$ cat src/rtl/pixel_clock_manager_pkg.sv
// Shared types and constants for the VGA pixel-clock manager.
package vga_clk_pkg;

  localparam int unsigned CLK_DIV_WIDTH = 28;

  typedef enum logic [1:0] {
    IDLE   = 2'd0,
    SETTLE = 2'd1,
    RUN    = 2'd2,
    PEND   = 2'd3
  } pcm_state_t;

endpackage

$ cat src/rtl/pixel_clock_manager_if.sv
// Divisor-request handshake between a programming master and the pixel-clock manager.
interface pixel_clock_manager_if
  import vga_clk_pkg::*;
#(
  parameter int unsigned WIDTH = CLK_DIV_WIDTH
);

  logic             div_valid;
  logic [WIDTH-1:0] div_value;
  logic             div_ready;
  logic             div_err;

  modport master (output div_valid, div_value, input div_ready, div_err);
  modport slave  (input div_valid, div_value, output div_ready, div_err);

endinterface

$ cat src/rtl/pixel_clock_manager_div_counter.sv
// Period counter: wraps at div-1, flags the terminal cycle and decodes the square wave.
module div_counter
  import vga_clk_pkg::*;
#(
  parameter int unsigned WIDTH = CLK_DIV_WIDTH
) (
  input  logic             clk,
  input  logic             rst,
  input  logic             run,
  input  logic             clear,
  input  logic [WIDTH-1:0] div,
  output logic             terminal,
  output logic             divided_clk
);

  logic [WIDTH-1:0] cnt_q, cnt_d;

  // div is never 0, so div-1 cannot wrap.
  assign terminal    = (cnt_q == (div - WIDTH'(1)));
  assign divided_clk = (cnt_q >= (div >> 1));

  always_comb begin
    cnt_d = cnt_q;
    if (clear) begin
      cnt_d = '0;
    end else if (run) begin
      cnt_d = terminal ? '0 : cnt_q + WIDTH'(1);
    end
  end

  always_ff @(posedge clk) begin
    if (rst) begin
      cnt_q <= '0;
    end else begin
      cnt_q <= cnt_d;
    end
  end

endmodule

$ cat src/rtl/pixel_clock_manager.sv
// Pixel-clock controller: owns the active divisor, applies changes at period boundaries
// and raises locked after a settle interval.
module pixel_clock_manager
  import vga_clk_pkg::*;
#(
  parameter int unsigned WIDTH           = CLK_DIV_WIDTH,
  parameter int unsigned DEFAULT_DIVISOR = 2,
  parameter int unsigned SETTLE_PERIODS  = 2
) (
  input  logic                  clk,
  input  logic                  rst,
  input  logic                  enable,
  pixel_clock_manager_if.slave  bus,
  output logic                  divided_clk,
  output logic                  pix_en,
  output logic                  locked
);

  localparam int unsigned SW = $clog2(SETTLE_PERIODS + 1);
  localparam logic [SW-1:0] SETTLE_LAST = SW'(SETTLE_PERIODS - 1);

  pcm_state_t       state_q, state_d;
  logic [WIDTH-1:0] cur_div_q, cur_div_d;
  logic [WIDTH-1:0] pend_div_q, pend_div_d;
  logic [SW-1:0]    settle_q, settle_d;
  logic             div_err_q, div_err_d;
  logic             cnt_run, cnt_clear, terminal;
  logic             xfer, zero_req;

  assign bus.div_ready = (state_q == IDLE) || (state_q == RUN);
  assign bus.div_err   = div_err_q;
  assign pix_en        = (state_q != IDLE) && terminal;
  assign locked        = (state_q == RUN) || (state_q == PEND);
  assign xfer          = bus.div_valid && bus.div_ready;
  assign zero_req      = (bus.div_value == '0);

  always_comb begin
    state_d    = state_q;
    cur_div_d  = cur_div_q;
    pend_div_d = pend_div_q;
    settle_d   = settle_q;
    div_err_d  = xfer && zero_req;
    cnt_run    = 1'b0;
    cnt_clear  = 1'b0;
    // Dropping enable overrides everything, including a pending swap.
    if (!enable) begin
      state_d   = IDLE;
      cnt_clear = 1'b1;
      settle_d  = '0;
      if (xfer && !zero_req) cur_div_d = bus.div_value;
    end else begin
      unique case (state_q)
        IDLE: begin
          cnt_clear = 1'b1;
          settle_d  = '0;
          state_d   = SETTLE;
          if (xfer && !zero_req) cur_div_d = bus.div_value;
        end
        SETTLE: begin
          cnt_run = 1'b1;
          if (terminal) begin
            settle_d = settle_q + SW'(1);
            if (settle_q == SETTLE_LAST) state_d = RUN;
          end
        end
        RUN: begin
          cnt_run = 1'b1;
          if (xfer && !zero_req && (bus.div_value != cur_div_q)) begin
            pend_div_d = bus.div_value;
            state_d    = PEND;
          end
        end
        PEND: begin
          cnt_run = 1'b1;
          if (terminal) begin
            cur_div_d = pend_div_q;
            cnt_clear = 1'b1;
            settle_d  = '0;
            state_d   = SETTLE;
          end
        end
        default: state_d = IDLE;
      endcase
    end
  end

  always_ff @(posedge clk) begin
    if (rst) begin
      state_q    <= IDLE;
      cur_div_q  <= WIDTH'(DEFAULT_DIVISOR);
      pend_div_q <= '0;
      settle_q   <= '0;
      div_err_q  <= 1'b0;
    end else begin
      state_q    <= state_d;
      cur_div_q  <= cur_div_d;
      pend_div_q <= pend_div_d;
      settle_q   <= settle_d;
      div_err_q  <= div_err_d;
    end
  end

  div_counter #(
    .WIDTH (WIDTH)
  ) u_div_counter (
    .clk         (clk),
    .rst         (rst),
    .run         (cnt_run),
    .clear       (cnt_clear),
    .div         (cur_div_q),
    .terminal    (terminal),
    .divided_clk (divided_clk)
  );

endmodule
$ cat src/flat_wrapper.sv
// flat-port wrapper written by rule: the top's interface ports become plain ports
module pixel_clock_manager_flat import vga_clk_pkg::*;
#(
  parameter int unsigned WIDTH           = CLK_DIV_WIDTH,
  parameter int unsigned DEFAULT_DIVISOR = 2,
  parameter int unsigned SETTLE_PERIODS  = 2
)
  (clk, rst, enable, divided_clk, pix_en, locked, bus_div_valid, bus_div_value, bus_div_ready, bus_div_err);
  pixel_clock_manager_if #(.WIDTH(WIDTH)) bus_i ();
  input  logic clk;
  input  logic rst;
  input  logic enable;
  output logic divided_clk;
  output logic pix_en;
  output logic locked;
  input wire logic [$bits(bus_i.div_valid)-1:0] bus_div_valid;
  input wire logic [$bits(bus_i.div_value)-1:0] bus_div_value;
  output wire logic [$bits(bus_i.div_ready)-1:0] bus_div_ready;
  output wire logic [$bits(bus_i.div_err)-1:0] bus_div_err;
  assign bus_i.div_valid = bus_div_valid;
  assign bus_i.div_value = bus_div_value;
  assign bus_div_ready = bus_i.div_ready;
  assign bus_div_err = bus_i.div_err;
  pixel_clock_manager #(.WIDTH(WIDTH), .DEFAULT_DIVISOR(DEFAULT_DIVISOR), .SETTLE_PERIODS(SETTLE_PERIODS)) u_core (.clk(clk), .rst(rst), .enable(enable), .bus(bus_i), .divided_clk(divided_clk), .pix_en(pix_en), .locked(locked));
endmodule
$ cat config.mk
export PLATFORM = asap7
export DESIGN_NAME = pixel_clock_manager_flat
export DESIGN_NICKNAME = d
export VERILOG_FILES = /design/src/rtl/pixel_clock_manager_pkg.sv /design/src/rtl/pixel_clock_manager_if.sv /design/src/rtl/pixel_clock_manager_div_counter.sv /design/src/rtl/pixel_clock_manager.sv /design/src/flat_wrapper.sv
export SDC_FILE = /design/constraint.sdc
export NUM_CORES = 1
export LEC_CHECK = 0
export BUFFER_PORTS_ARGS = -buffer_cell BUFx4_ASAP7_75t_R
export CAP_MARGIN = 10
export CORE_MARGIN = 1
export CORE_UTILIZATION = 63
export CORNER = WC
export CTS_BUF_LIST = BUFx2_ASAP7_75t_R BUFx4_ASAP7_75t_R BUFx8_ASAP7_75t_R
export DETAILED_ROUTE_END_ITERATION = 16
export HOLD_SLACK_MARGIN = 8.0
export MAX_ROUTING_LAYER = M5
export PLACE_DENSITY = 0.81
export SLEW_MARGIN = 0
export SYNTH_ARGS = -nofsm -noshare
export SYNTH_HDL_FRONTEND = slang
export SYNTH_SLANG_ARGS = --single-unit
$ cat constraint.sdc
# times in ps, capacitances in fF
create_clock -name clk -period 780 [get_ports clk]
set_input_delay 78 -clock clk [delete_from_list [all_inputs] [get_ports clk]]
set_output_delay 78 -clock clk [all_outputs]
set_load 10 [all_outputs]
==> impl_metrics.ini, run 1 <==
[status]
status = finished clean

[cts]
insertion_delay_ps = 99
cts_tree = built
clock_sinks = 89
clk_pin_slew_ps = 44
cts-root-buf = BUFx4
cts_made_buffers = 9
clock_path_buffers = 2
cts-htree-levels = 3

[floorplanning]
fp.coreArea_um2 = 149.6
start_util = 0.6462
die_area_um2 = 207.0
fp.dieH_um = 14.39
ios = 37
die_w_um = 14.39
rows = 45

[synth]
syn_avg_cell_area_um2 = 0.1239
ys_seq_area_frac = 0.2685
async_flop_share = 0
netlist_instances = 780
synth_nets = 812
ys_warn_count = 1
synth-seq-cells = 89
synth_area_um2 = 96.67
yosysUniqueCellTypes = 32
synthFlopType = DFFHQNx1

[layout]
fillers = 790
layout_commonest_cell = DFFHQNx1
drive_gt1_frac = 0.4524
ff_latch_area_um2 = 25.98
final_core_util = 0.6756
fin_area_um2 = 101.1
area_growth_pct = 4.556
multiInputGateArea_um2 = 61.60
layout_common_cells = DFFHQNx1, NAND2x1, XNOR2x2
n_antenna_cell = 0
fin_nets = 805

[worst_setup_path]
startpoint_type = flop
path_common_cell = AND5x1
worstReg2RegEnd = u_core.u_div_counter.cnt_q[27]$_SDFFE_PP0P_
crit_fanout = 9
end_kind = primary output
crit_required_ps = 702
r2r_start = u_core.u_div_counter.cnt_q[6]$_SDFFE_PP0P_
cp_top_family = simple AND/OR/NAND/NOR gates
worst-setup-path-type = flop to primary output
critPathSlowestCell = DFFHQNx2
regToRegSetupSlack_ps = 51
max_stage_delay_ps = 119
worstPathCellList = AND2x2 > AND5x1 > XNOR2x2 > AND5x1 > AND5x1 > AND5x1 > AND5x1 > BUFx4
worstRegToRegCells = 8
critPathBufInv = 1
crit_arrival_ps = 681

[drt]
route.vias.total = 6770
wl_m2_um = 711
antenna_left = 0
drc = 0
first_iter_violations = 121
via_per_inst = 7.800
wl_m4_um = 133
wire_per_inst_um = 2.068
routed-wl-m3_um = 892
routed_wl_um = 1795
drt_first_pass_iters = 4

[power_and_ir_drop]
peakVddDrop_v = 0.0009688
powerDensity_nw_per_um2 = 2268
p_leak_nw = 1331

[sta]
skew_ps = 8.876
maxSlewViolCount = 0
fin_setup_tns_ps = 0
fmax_ghz = 1.318
hold_viol_final = 0
fin_ws_ps = 21.04
fin_crit_ps = 759.0
worst_pin_slew_ps = 172.2
post-route-period-util = 0.9730
setup_viol = 0
rsz0062_at_grt = no
maxSlewHeadroom = 0.4620

[place]
globalplace.congestion = 0.6387
io_buffers = 36
placedInstanceArea_um2 = 98.43
place_ws_ps = 55.94
hpwl_um = 1367

[job]
cap_violations = 0

[global_route]
grt-ovfl-total = 0
grt_pass1_vias = 6182
grt_pass1_wl_um = 2879
grt.total_usage = 0.1371
grt_max_degree = 60

[worst_hold_path]
hold_path.class = input port to flop
holdPathStages = 2
whs_endpoint = u_core.u_div_counter.cnt_q[7]$_SDFFE_PP0P_
hold_start = enable
[per-layer routing]
layer	part of all wire	up-vias	GRT usage
M1	-	2666	-
M2	0.40	3703	0.2438
M3	0.50	348	0.2159
M4	0.074	53	0.01819
M5	0.032	0	0.03257
M6	0	0	-
M7	0	-	-
[area by class of cell]
class | instances | area share
Clock buffer | 10 | 0.009810
Clock inverter | 6 | 0.01024
Inverter | 42 | 0.01832
Multi-Input combinational cell | 552 | 0.6095
Sequential cell | 89 | 0.2571
Tap cell | 90 | 0.02597
Timing Repair Buffer | 79 | 0.06910
[registers in the layout, summed over array words and instances, names as in the netlist]
signal / count
u_core.cur_div_q: 28
u_core.pend_div_q: 28
u_core.u_div_counter.cnt_q: 28
u_core.settle_q: 2
u_core.state_q: 2
u_core.bus.div_err: 1
[cell usage after synthesis, types with 5 or more instances]
| master | instances | share of area |
|---|---|---|
| OA211x2 | 64 | 0.077 |
| INVx1 | 42 | 0.019 |
| XOR2x2 | 25 | 0.041 |
| AND2x2 | 30 | 0.027 |
| AND4x1 | 19 | 0.020 |
| AOI21x1 | 5 | 0.0060 |
| OR5x1 | 10 | 0.012 |
| OR3x1 | 13 | 0.012 |
| BUFx2 | 88 | 0.066 |
| DFFHQNx1 | 89 | 0.27 |
| OA21x2 | 30 | 0.032 |
| AO21x1 | 40 | 0.036 |
| MAJx2 | 10 | 0.014 |
| OAI21x1 | 7 | 0.0084 |
| OR4x1 | 16 | 0.017 |
| XNOR2x2 | 72 | 0.12 |
| AND5x1 | 24 | 0.029 |
| NOR2x1 | 32 | 0.029 |
| OR2x2 | 18 | 0.016 |
| BUFx3 | 6 | 0.0054 |
| AND3x1 | 35 | 0.032 |
| NAND2x1 | 83 | 0.075 |
[where the power goes]
part | switching, mW | internal [mW]
sequential | 0.00272 | 0.108
combinational | 0.0246 | 0.0301
clock | 0.0407 | 0.0214
total | 0.0680 | 0.160
[cells by family (layout without fill, tap and decap cells)]
| logic type | Yosys count | count (layout) | share of synthesized area |
|---|---|---|---|
| buf+inv | 139 | 137 | 0.09442 |
| simple gates | 286 | 286 | 0.2802 |
| fa+ha+maj | 10 | 10 | 0.01357 |
| compound gates | 159 | 159 | 0.1824 |
| xor+xnor | 97 | 97 | 0.1609 |
| flops | 89 | 89 | 0.2685 |
[how the worst max path moves through the flow]
stage,cells after the start,to,start
2_1_floorplan,9,u_core.u_div_counter.cnt_q[27]$_SDFFE_PP0P_,u_core.state_q[0]$_SDFFE_PP0P_
3_3_place_gp,8,u_core.u_div_counter.cnt_q[27]$_SDFFE_PP0P_,u_core.u_div_counter.cnt_q[6]$_SDFFE_PP0P_
3_5_place_dp,8,u_core.u_div_counter.cnt_q[27]$_SDFFE_PP0P_,u_core.u_div_counter.cnt_q[6]$_SDFFE_PP0P_
4_1_cts,8,pix_en,u_core.cur_div_q[10]$_SDFFE_PP0P_
5_1_grt,8,pix_en,u_core.cur_div_q[10]$_SDFFE_PP0P_
6_report,8,pix_en,u_core.cur_div_q[10]$_SDFFE_PP0P_
[stage by stage]
step,instances,power (mW),hold WS [ps]
detailed placement,844,0.1700,111.2
CTS,863,0.2282,9.271
global route,868,0.2348,22.97
global placement,844,0.1695,110.8
finish,868,0.2292,29.32
floorplan,780,0.1611,83.38
[repair_timing]
item / CTS / global route
gates resized for setup: 1 / 1
setup endpoints to repair: 1 / 1
pin swaps: 1 / 1
hold endpoints to repair: 0 / 1
hold buffers: 0 / 1
setup buffers: 3 / 4
[worst register-to-register path, delay by kind of cell (launching register included)]
family,cells,stage delay (ps)
AND/OR/NAND/NOR,7,550
XOR/XNOR,1,53
flip-flops,1,106
Power figures use the tool's default switching activity.
==> run 2, diff against run 1 <==
--- a/config.mk
+++ b/config.mk
@@ -15,6 +15,7 @@
 export HOLD_SLACK_MARGIN = 8.0
 export MAX_ROUTING_LAYER = M5
 export PLACE_DENSITY = 0.81
+export RECOVER_POWER = 100
 export SLEW_MARGIN = 0
 export SYNTH_ARGS = -nofsm -noshare
 export SYNTH_HDL_FRONTEND = slang
==> run 2 against run 1 <==
Combinational power hardly changed. Flip-flop and latch count stayed put. Worst setup slack better by 0.29 ps. Critical path type unchanged. Largest power group unchanged. Highest routed layer unchanged.
==> impl_metrics.ini, run 2 (synthesis gave the netlist of run 1 again) <==
[place]
hpwl_um = 1367
io_buffers = 36
globalplace.congestion = 0.6387

[floorplanning]
die_area_um2 = 207.0
rows = 45
fp.dieH_um = 14.39
die_w_um = 14.39
start_util = 0.6462
fp.coreArea_um2 = 149.6
ios = 37

[cts]
cts_tree = built
clk_pin_slew_ps = 44
clock_sinks = 89
cts_made_buffers = 9
cts-root-buf = BUFx4
clock_path_buffers = 2
cts-htree-levels = 3
insertion_delay_ps = 99

[layout]
final_core_util = 0.6743
layout_common_cells = DFFHQNx1, NAND2x1, XNOR2x2
n_antenna_cell = 0
drive_gt1_frac = 0.4524
top_regs = u_core.cur_div_q (28), u_core.pend_div_q (28), u_core.u_div_counter.cnt_q (28)
fin_nets = 805
layout_commonest_cell = DFFHQNx1
area_growth_pct = 4.344

[drt]
wire_per_inst_um = 2.067
first_iter_violations = 122
via_per_inst = 7.795
drt_first_pass_iters = 4
drc = 0
routed_wl_um = 1794
antenna_left = 0
route.vias.total = 6766

[status]
status = finished clean

[worst_setup_path]
crit_arrival_ps = 681
startpoint_type = flop
crit_fanout = 9
end_kind = primary output
worst-setup-path-type = flop to primary output
crit_required_ps = 702

[worst_hold_path]
hold_path.class = input port to flop

[sta]
fin_setup_tns_ps = 0
maxSlewHeadroom = 0.2076
fin_crit_ps = 758.7
hold_viol_final = 0
post-route-period-util = 0.9727
worst_pin_slew_ps = 253.6
maxSlewViolCount = 0
fmax_ghz = 1.318
skew_ps = 8.874
rsz0062_at_grt = no
setup_viol = 0

[power_and_ir_drop]
peakVddDrop_v = 0.0009688
p_leak_nw = 1320
powerDensity_nw_per_um2 = 2272

[job]
cap_violations = 0

[global_route]
grt_pass1_wl_um = 2879
grt-ovfl-total = 0
grt_max_degree = 60
grt_pass1_vias = 6182
grt.total_usage = 0.1371
## run 2: layout make-up
type	instances	area (um2)
timing repair buffer	79	6.780
clock buffer	10	0.9914
sequential	89	25.98
inverter	42	1.852
clock inverter	6	1.035
multi-input combinational	552	61.60
fill	793	48.73
tap	90	2.624
## run 2: final timing paths
check        depth (start not counted)  slack, ps                                         from                                          end
max                                  8         21            u_core.cur_div_q[10]$_SDFFE_PP0P_                                       pix_en
min                                  2         29                                       enable   u_core.u_div_counter.cnt_q[7]$_SDFFE_PP0P_
max reg2reg                         10         37             u_core.cur_div_q[2]$_SDFFE_PP0P_            u_core.cur_div_q[20]$_SDFFE_PP0P_
min reg2reg                          2        112  u_core.u_div_counter.cnt_q[13]$_SDFFE_PP0P_  u_core.u_div_counter.cnt_q[13]$_SDFFE_PP0P_
## run 2: stage by stage
step / total power [mW] / setup slack, ps / instance area [um2] / std cells / hold slack (ps)
global placement: 0.1695 / 66.37 / 98.43 / 844 / 110.8
detailed placement: 0.1700 / 55.94 / 98.43 / 844 / 111.2
finish: 0.2291 / 21.33 / 100.9 / 868 / 29.39
global route: 0.2347 / 0.8171 / 100.9 / 868 / 22.97
floorplan: 0.1611 / 12.74 / 96.68 / 780 / 83.38
CTS: 0.2282 / 4.851 / 100.7 / 863 / 9.271
## run 2: layer usage
metal / routed length (um) / global-route usage / vias to the layer above / part of all wire
M1: - / - / 2666 / -
M2: 710 / 0.2438 / 3703 / 0.40
M3: 891 / 0.2159 / 344 / 0.50
M4: 135 / 0.01819 / 53 / 0.075
M5: 58 / 0.03257 / 0 / 0.032
M6: 0 / - / 0 / 0
M7: 0 / - / - / 0
## run 2: worst max-delay path: stages, from the launching register on
cell,delay [ps]
DFFHQNx2,119
AND2x2,67
AND5x1,69
XNOR2x2,40
AND5x1,62
AND5x1,55
AND5x1,54
AND5x1,56
BUFx4,55
## run 2: power breakdown
part | total [mW] | internal (mW) | switching (mW)
Combinational | 0.0557 | 0.0301 | 0.0246
Sequential | 0.111 | 0.108 | 0.00272
Clock | 0.0621 | 0.0214 | 0.0407
Total | 0.229 | 0.160 | 0.0680
## run 2: repair_timing
item / 4_1_cts / 5_1_grt
gates resized for setup: 1 / 1
hold buffers: 0 / 1
setup buffers: 3 / 4
endpoints found under the setup margin: 1 / 1
endpoints found under the hold margin: 0 / 1
pin swaps: 1 / 1
gates cloned: 0 / 0
==> run 3, diff against run 2 <==
--- a/config.mk
+++ b/config.mk
@@ -8,13 +8,13 @@
 export BUFFER_PORTS_ARGS = -buffer_cell BUFx4_ASAP7_75t_R
 export CAP_MARGIN = 10
 export CORE_MARGIN = 1
-export CORE_UTILIZATION = 63
+export CORE_UTILIZATION = 62
 export CORNER = WC
-export CTS_BUF_LIST = BUFx2_ASAP7_75t_R BUFx4_ASAP7_75t_R BUFx8_ASAP7_75t_R
+export CTS_BUF_LIST = BUFx16f_ASAP7_75t_R
 export DETAILED_ROUTE_END_ITERATION = 16
 export HOLD_SLACK_MARGIN = 8.0
 export MAX_ROUTING_LAYER = M5
-export PLACE_DENSITY = 0.81
+export PLACE_DENSITY = 0.79
 export RECOVER_POWER = 100
 export SLEW_MARGIN = 0
 export SYNTH_ARGS = -nofsm -noshare
==> constraint.sdc (replaced) <==
# times in ps, capacitances in fF
create_clock -name clk -period 720 [get_ports clk]
set_input_delay 72 -clock clk [delete_from_list [all_inputs] [get_ports clk]]
set_output_delay 72 -clock clk [all_outputs]
set_load 10 [all_outputs]
==> run 3 against run 2 <==
Total power is 36% higher. Core utilization up 1.1 points. Sequential power up 9.9%. Register-to-register slack worse by 14 ps. Cell count grew 0.92%. Count of clock-buffer cells in the layout unchanged. Combinational power increased by 11%. Critical path depth did not move. Flip-flop and latch count unchanged. Clock power increased by 100%. Non-clock buffer count increased by 8. Sequential share of layout area decreased by 0.66 points. Largest cell class unchanged.
==> impl_metrics.ini, run 3 (synthesis gave the netlist of run 1 again) <==
[status]
status = finished clean

[sta]
maxSlewHeadroom = 0.2675
hold_viol_final = 0
whs_ps = 45.86
skew_ps = 5.798
setup_viol = 0
fin_crit_ps = 707.1
fmax_ghz = 1.414
maxSlewViolCount = 0
worst_pin_slew_ps = 234.4
post-route-period-util = 0.9821
rsz0062_at_grt = no
fin_ws_ps = 12.87

[drt]
first_iter_violations = 183
route.vias.total = 6904
drt_first_pass_iters = 4
drc = 0
routed_wl_um = 1874
wire_per_inst_um = 2.139
antenna_left = 0
via_per_inst = 7.881

[floorplanning]
die_area_um2 = 209.8
fp.dieH_um = 14.49
start_util = 0.6406
ios = 37
die_w_um = 14.49
rows = 45
fp.coreArea_um2 = 150.9

[global_route]
grt_pass1_wl_um = 3016
grt.total_usage = 0.1433
grt_max_degree = 55
grt_pass1_vias = 6380
grt-ovfl-total = 0

[cts]
cts_tree = built
clock_path_buffers = 2
cts-htree-levels = 3
cts_made_buffers = 9
cts-root-buf = BUFx16f
insertion_delay_ps = 68
clk_pin_slew_ps = 18
clock_sinks = 89

[power_and_ir_drop]
powerDensity_nw_per_um2 = 3004
p_leak_nw = 1391
peakVddDrop_v = 0.001196

[worst_hold_path]
holdPathStages = 2
hold_start = bus_div_valid
hold_path.class = input port to flop
whs_endpoint = u_core.bus.div_err$_SDFF_PP0_

[worst_setup_path]
crit_fanout = 8
crit_arrival_ps = 635
worstReg2RegEnd = u_core.u_div_counter.cnt_q[27]$_SDFFE_PP0P_
regToRegSetupSlack_ps = 24
worst-setup-path-type = flop to primary output
startpoint_type = flop
crit_required_ps = 648
r2r_start = u_core.u_div_counter.cnt_q[6]$_SDFFE_PP0P_
end_kind = primary output
worstRegToRegCells = 8

[layout]
n_antenna_cell = 0
fin_nets = 813
final_core_util = 0.6857
fillers = 776
top_regs = u_core.cur_div_q (28), u_core.pend_div_q (28), u_core.u_div_counter.cnt_q (28)
layout_commonest_cell = DFFHQNx1
layout_common_cells = DFFHQNx1, NAND2x1, XNOR2x2
fin_area_um2 = 103.5
area_growth_pct = 7.044
drive_gt1_frac = 0.4555

[place]
place_ws_ps = 13.47
placedInstanceArea_um2 = 99.17
hpwl_um = 1410
globalplace.congestion = 0.6250
io_buffers = 36

[job]
cap_violations = 0
[run 3: cell types whose count changed in the layout (fill, tap and decap cells not counted), moves of 2 or more]
cell and change:
INVx5 -2, BUFx4 -10, BUFx16f +10, INVx2 +2, BUFx3 +6
[run 3: timing repair]
action	CTS	global route
resized for setup	3	2
pin swaps	1	2
gates cloned	0	0
setup endpoints to repair	1	2
setup buffers	4	2
hold buffers	0	0
[run 3: stage by stage]
step                instances  power [mW]  TNS [ps]
CTS                       874      0.3102         0
global placement          854      0.1845         0
finish                    876      0.3109         0
floorplan                 780      0.1746    -61.21
detailed placement        854      0.1851         0
global route              876      0.3171         0
[run 3: per-layer routing]
layer | routed length (um) | global-route usage | vias to the layer above | share of wire
M1 | - | - | 2682 | -
M2 | 743 | 0.2580 | 3799 | 0.40
M3 | 952 | 0.2276 | 386 | 0.51
M4 | 139 | 0.01660 | 37 | 0.074
M5 | 38 | 0.02986 | 0 | 0.020
M6 | 0 | - | 0 | 0
M7 | 0 | - | - | 0
[run 3: worst max path at each step]
stage                                            startpoint                                           to  depth (start not counted)
after floorplan              u_core.state_q[0]$_SDFFE_PP0P_  u_core.u_div_counter.cnt_q[27]$_SDFFE_PP0P_                          9
after global placement     u_core.cur_div_q[8]$_SDFFE_PP0P_            u_core.cur_div_q[19]$_SDFFE_PP0P_                         10
after detailed placement   u_core.cur_div_q[7]$_SDFFE_PP0P_            u_core.cur_div_q[26]$_SDFFE_PP0P_                         10
after CTS                 u_core.cur_div_q[12]$_SDFFE_PP0P_                                       pix_en                          9
after global routing       u_core.cur_div_q[1]$_SDFFE_PP1P_                                       pix_en                          8
final                      u_core.cur_div_q[1]$_SDFFE_PP1P_                                       pix_en                          8
[run 3: worst max-delay path, cell delays in order, from the launching register on]
cell and delay (ps):
DFFHQNx1 100, AND5x2 80, AND4x1 73, AND4x1 56, XNOR2x2 39, AND5x1 61, AND5x1 55, AND5x1 62
BUFx6f 40
[run 3: power breakdown]
| group | internal, mW | switching (mW) |
|---|---|---|
| clock network | 0.0772 | 0.0499 |
| registers | 0.119 | 0.00250 |
| logic | 0.0330 | 0.0276 |
| total | 0.229 | 0.0800 |
[run 3: final cells by class]
type,count,area [um2],area share
timing repair buffer,87,7.494,0.07243
sequential,89,25.97,0.2510
inverter,42,1.852,0.01789
clock inverter,6,0.6707,0.006482
clock buffer,10,3.208,0.03100
tap,90,2.624,0.02536
multi-input combinational,552,61.66,0.5959
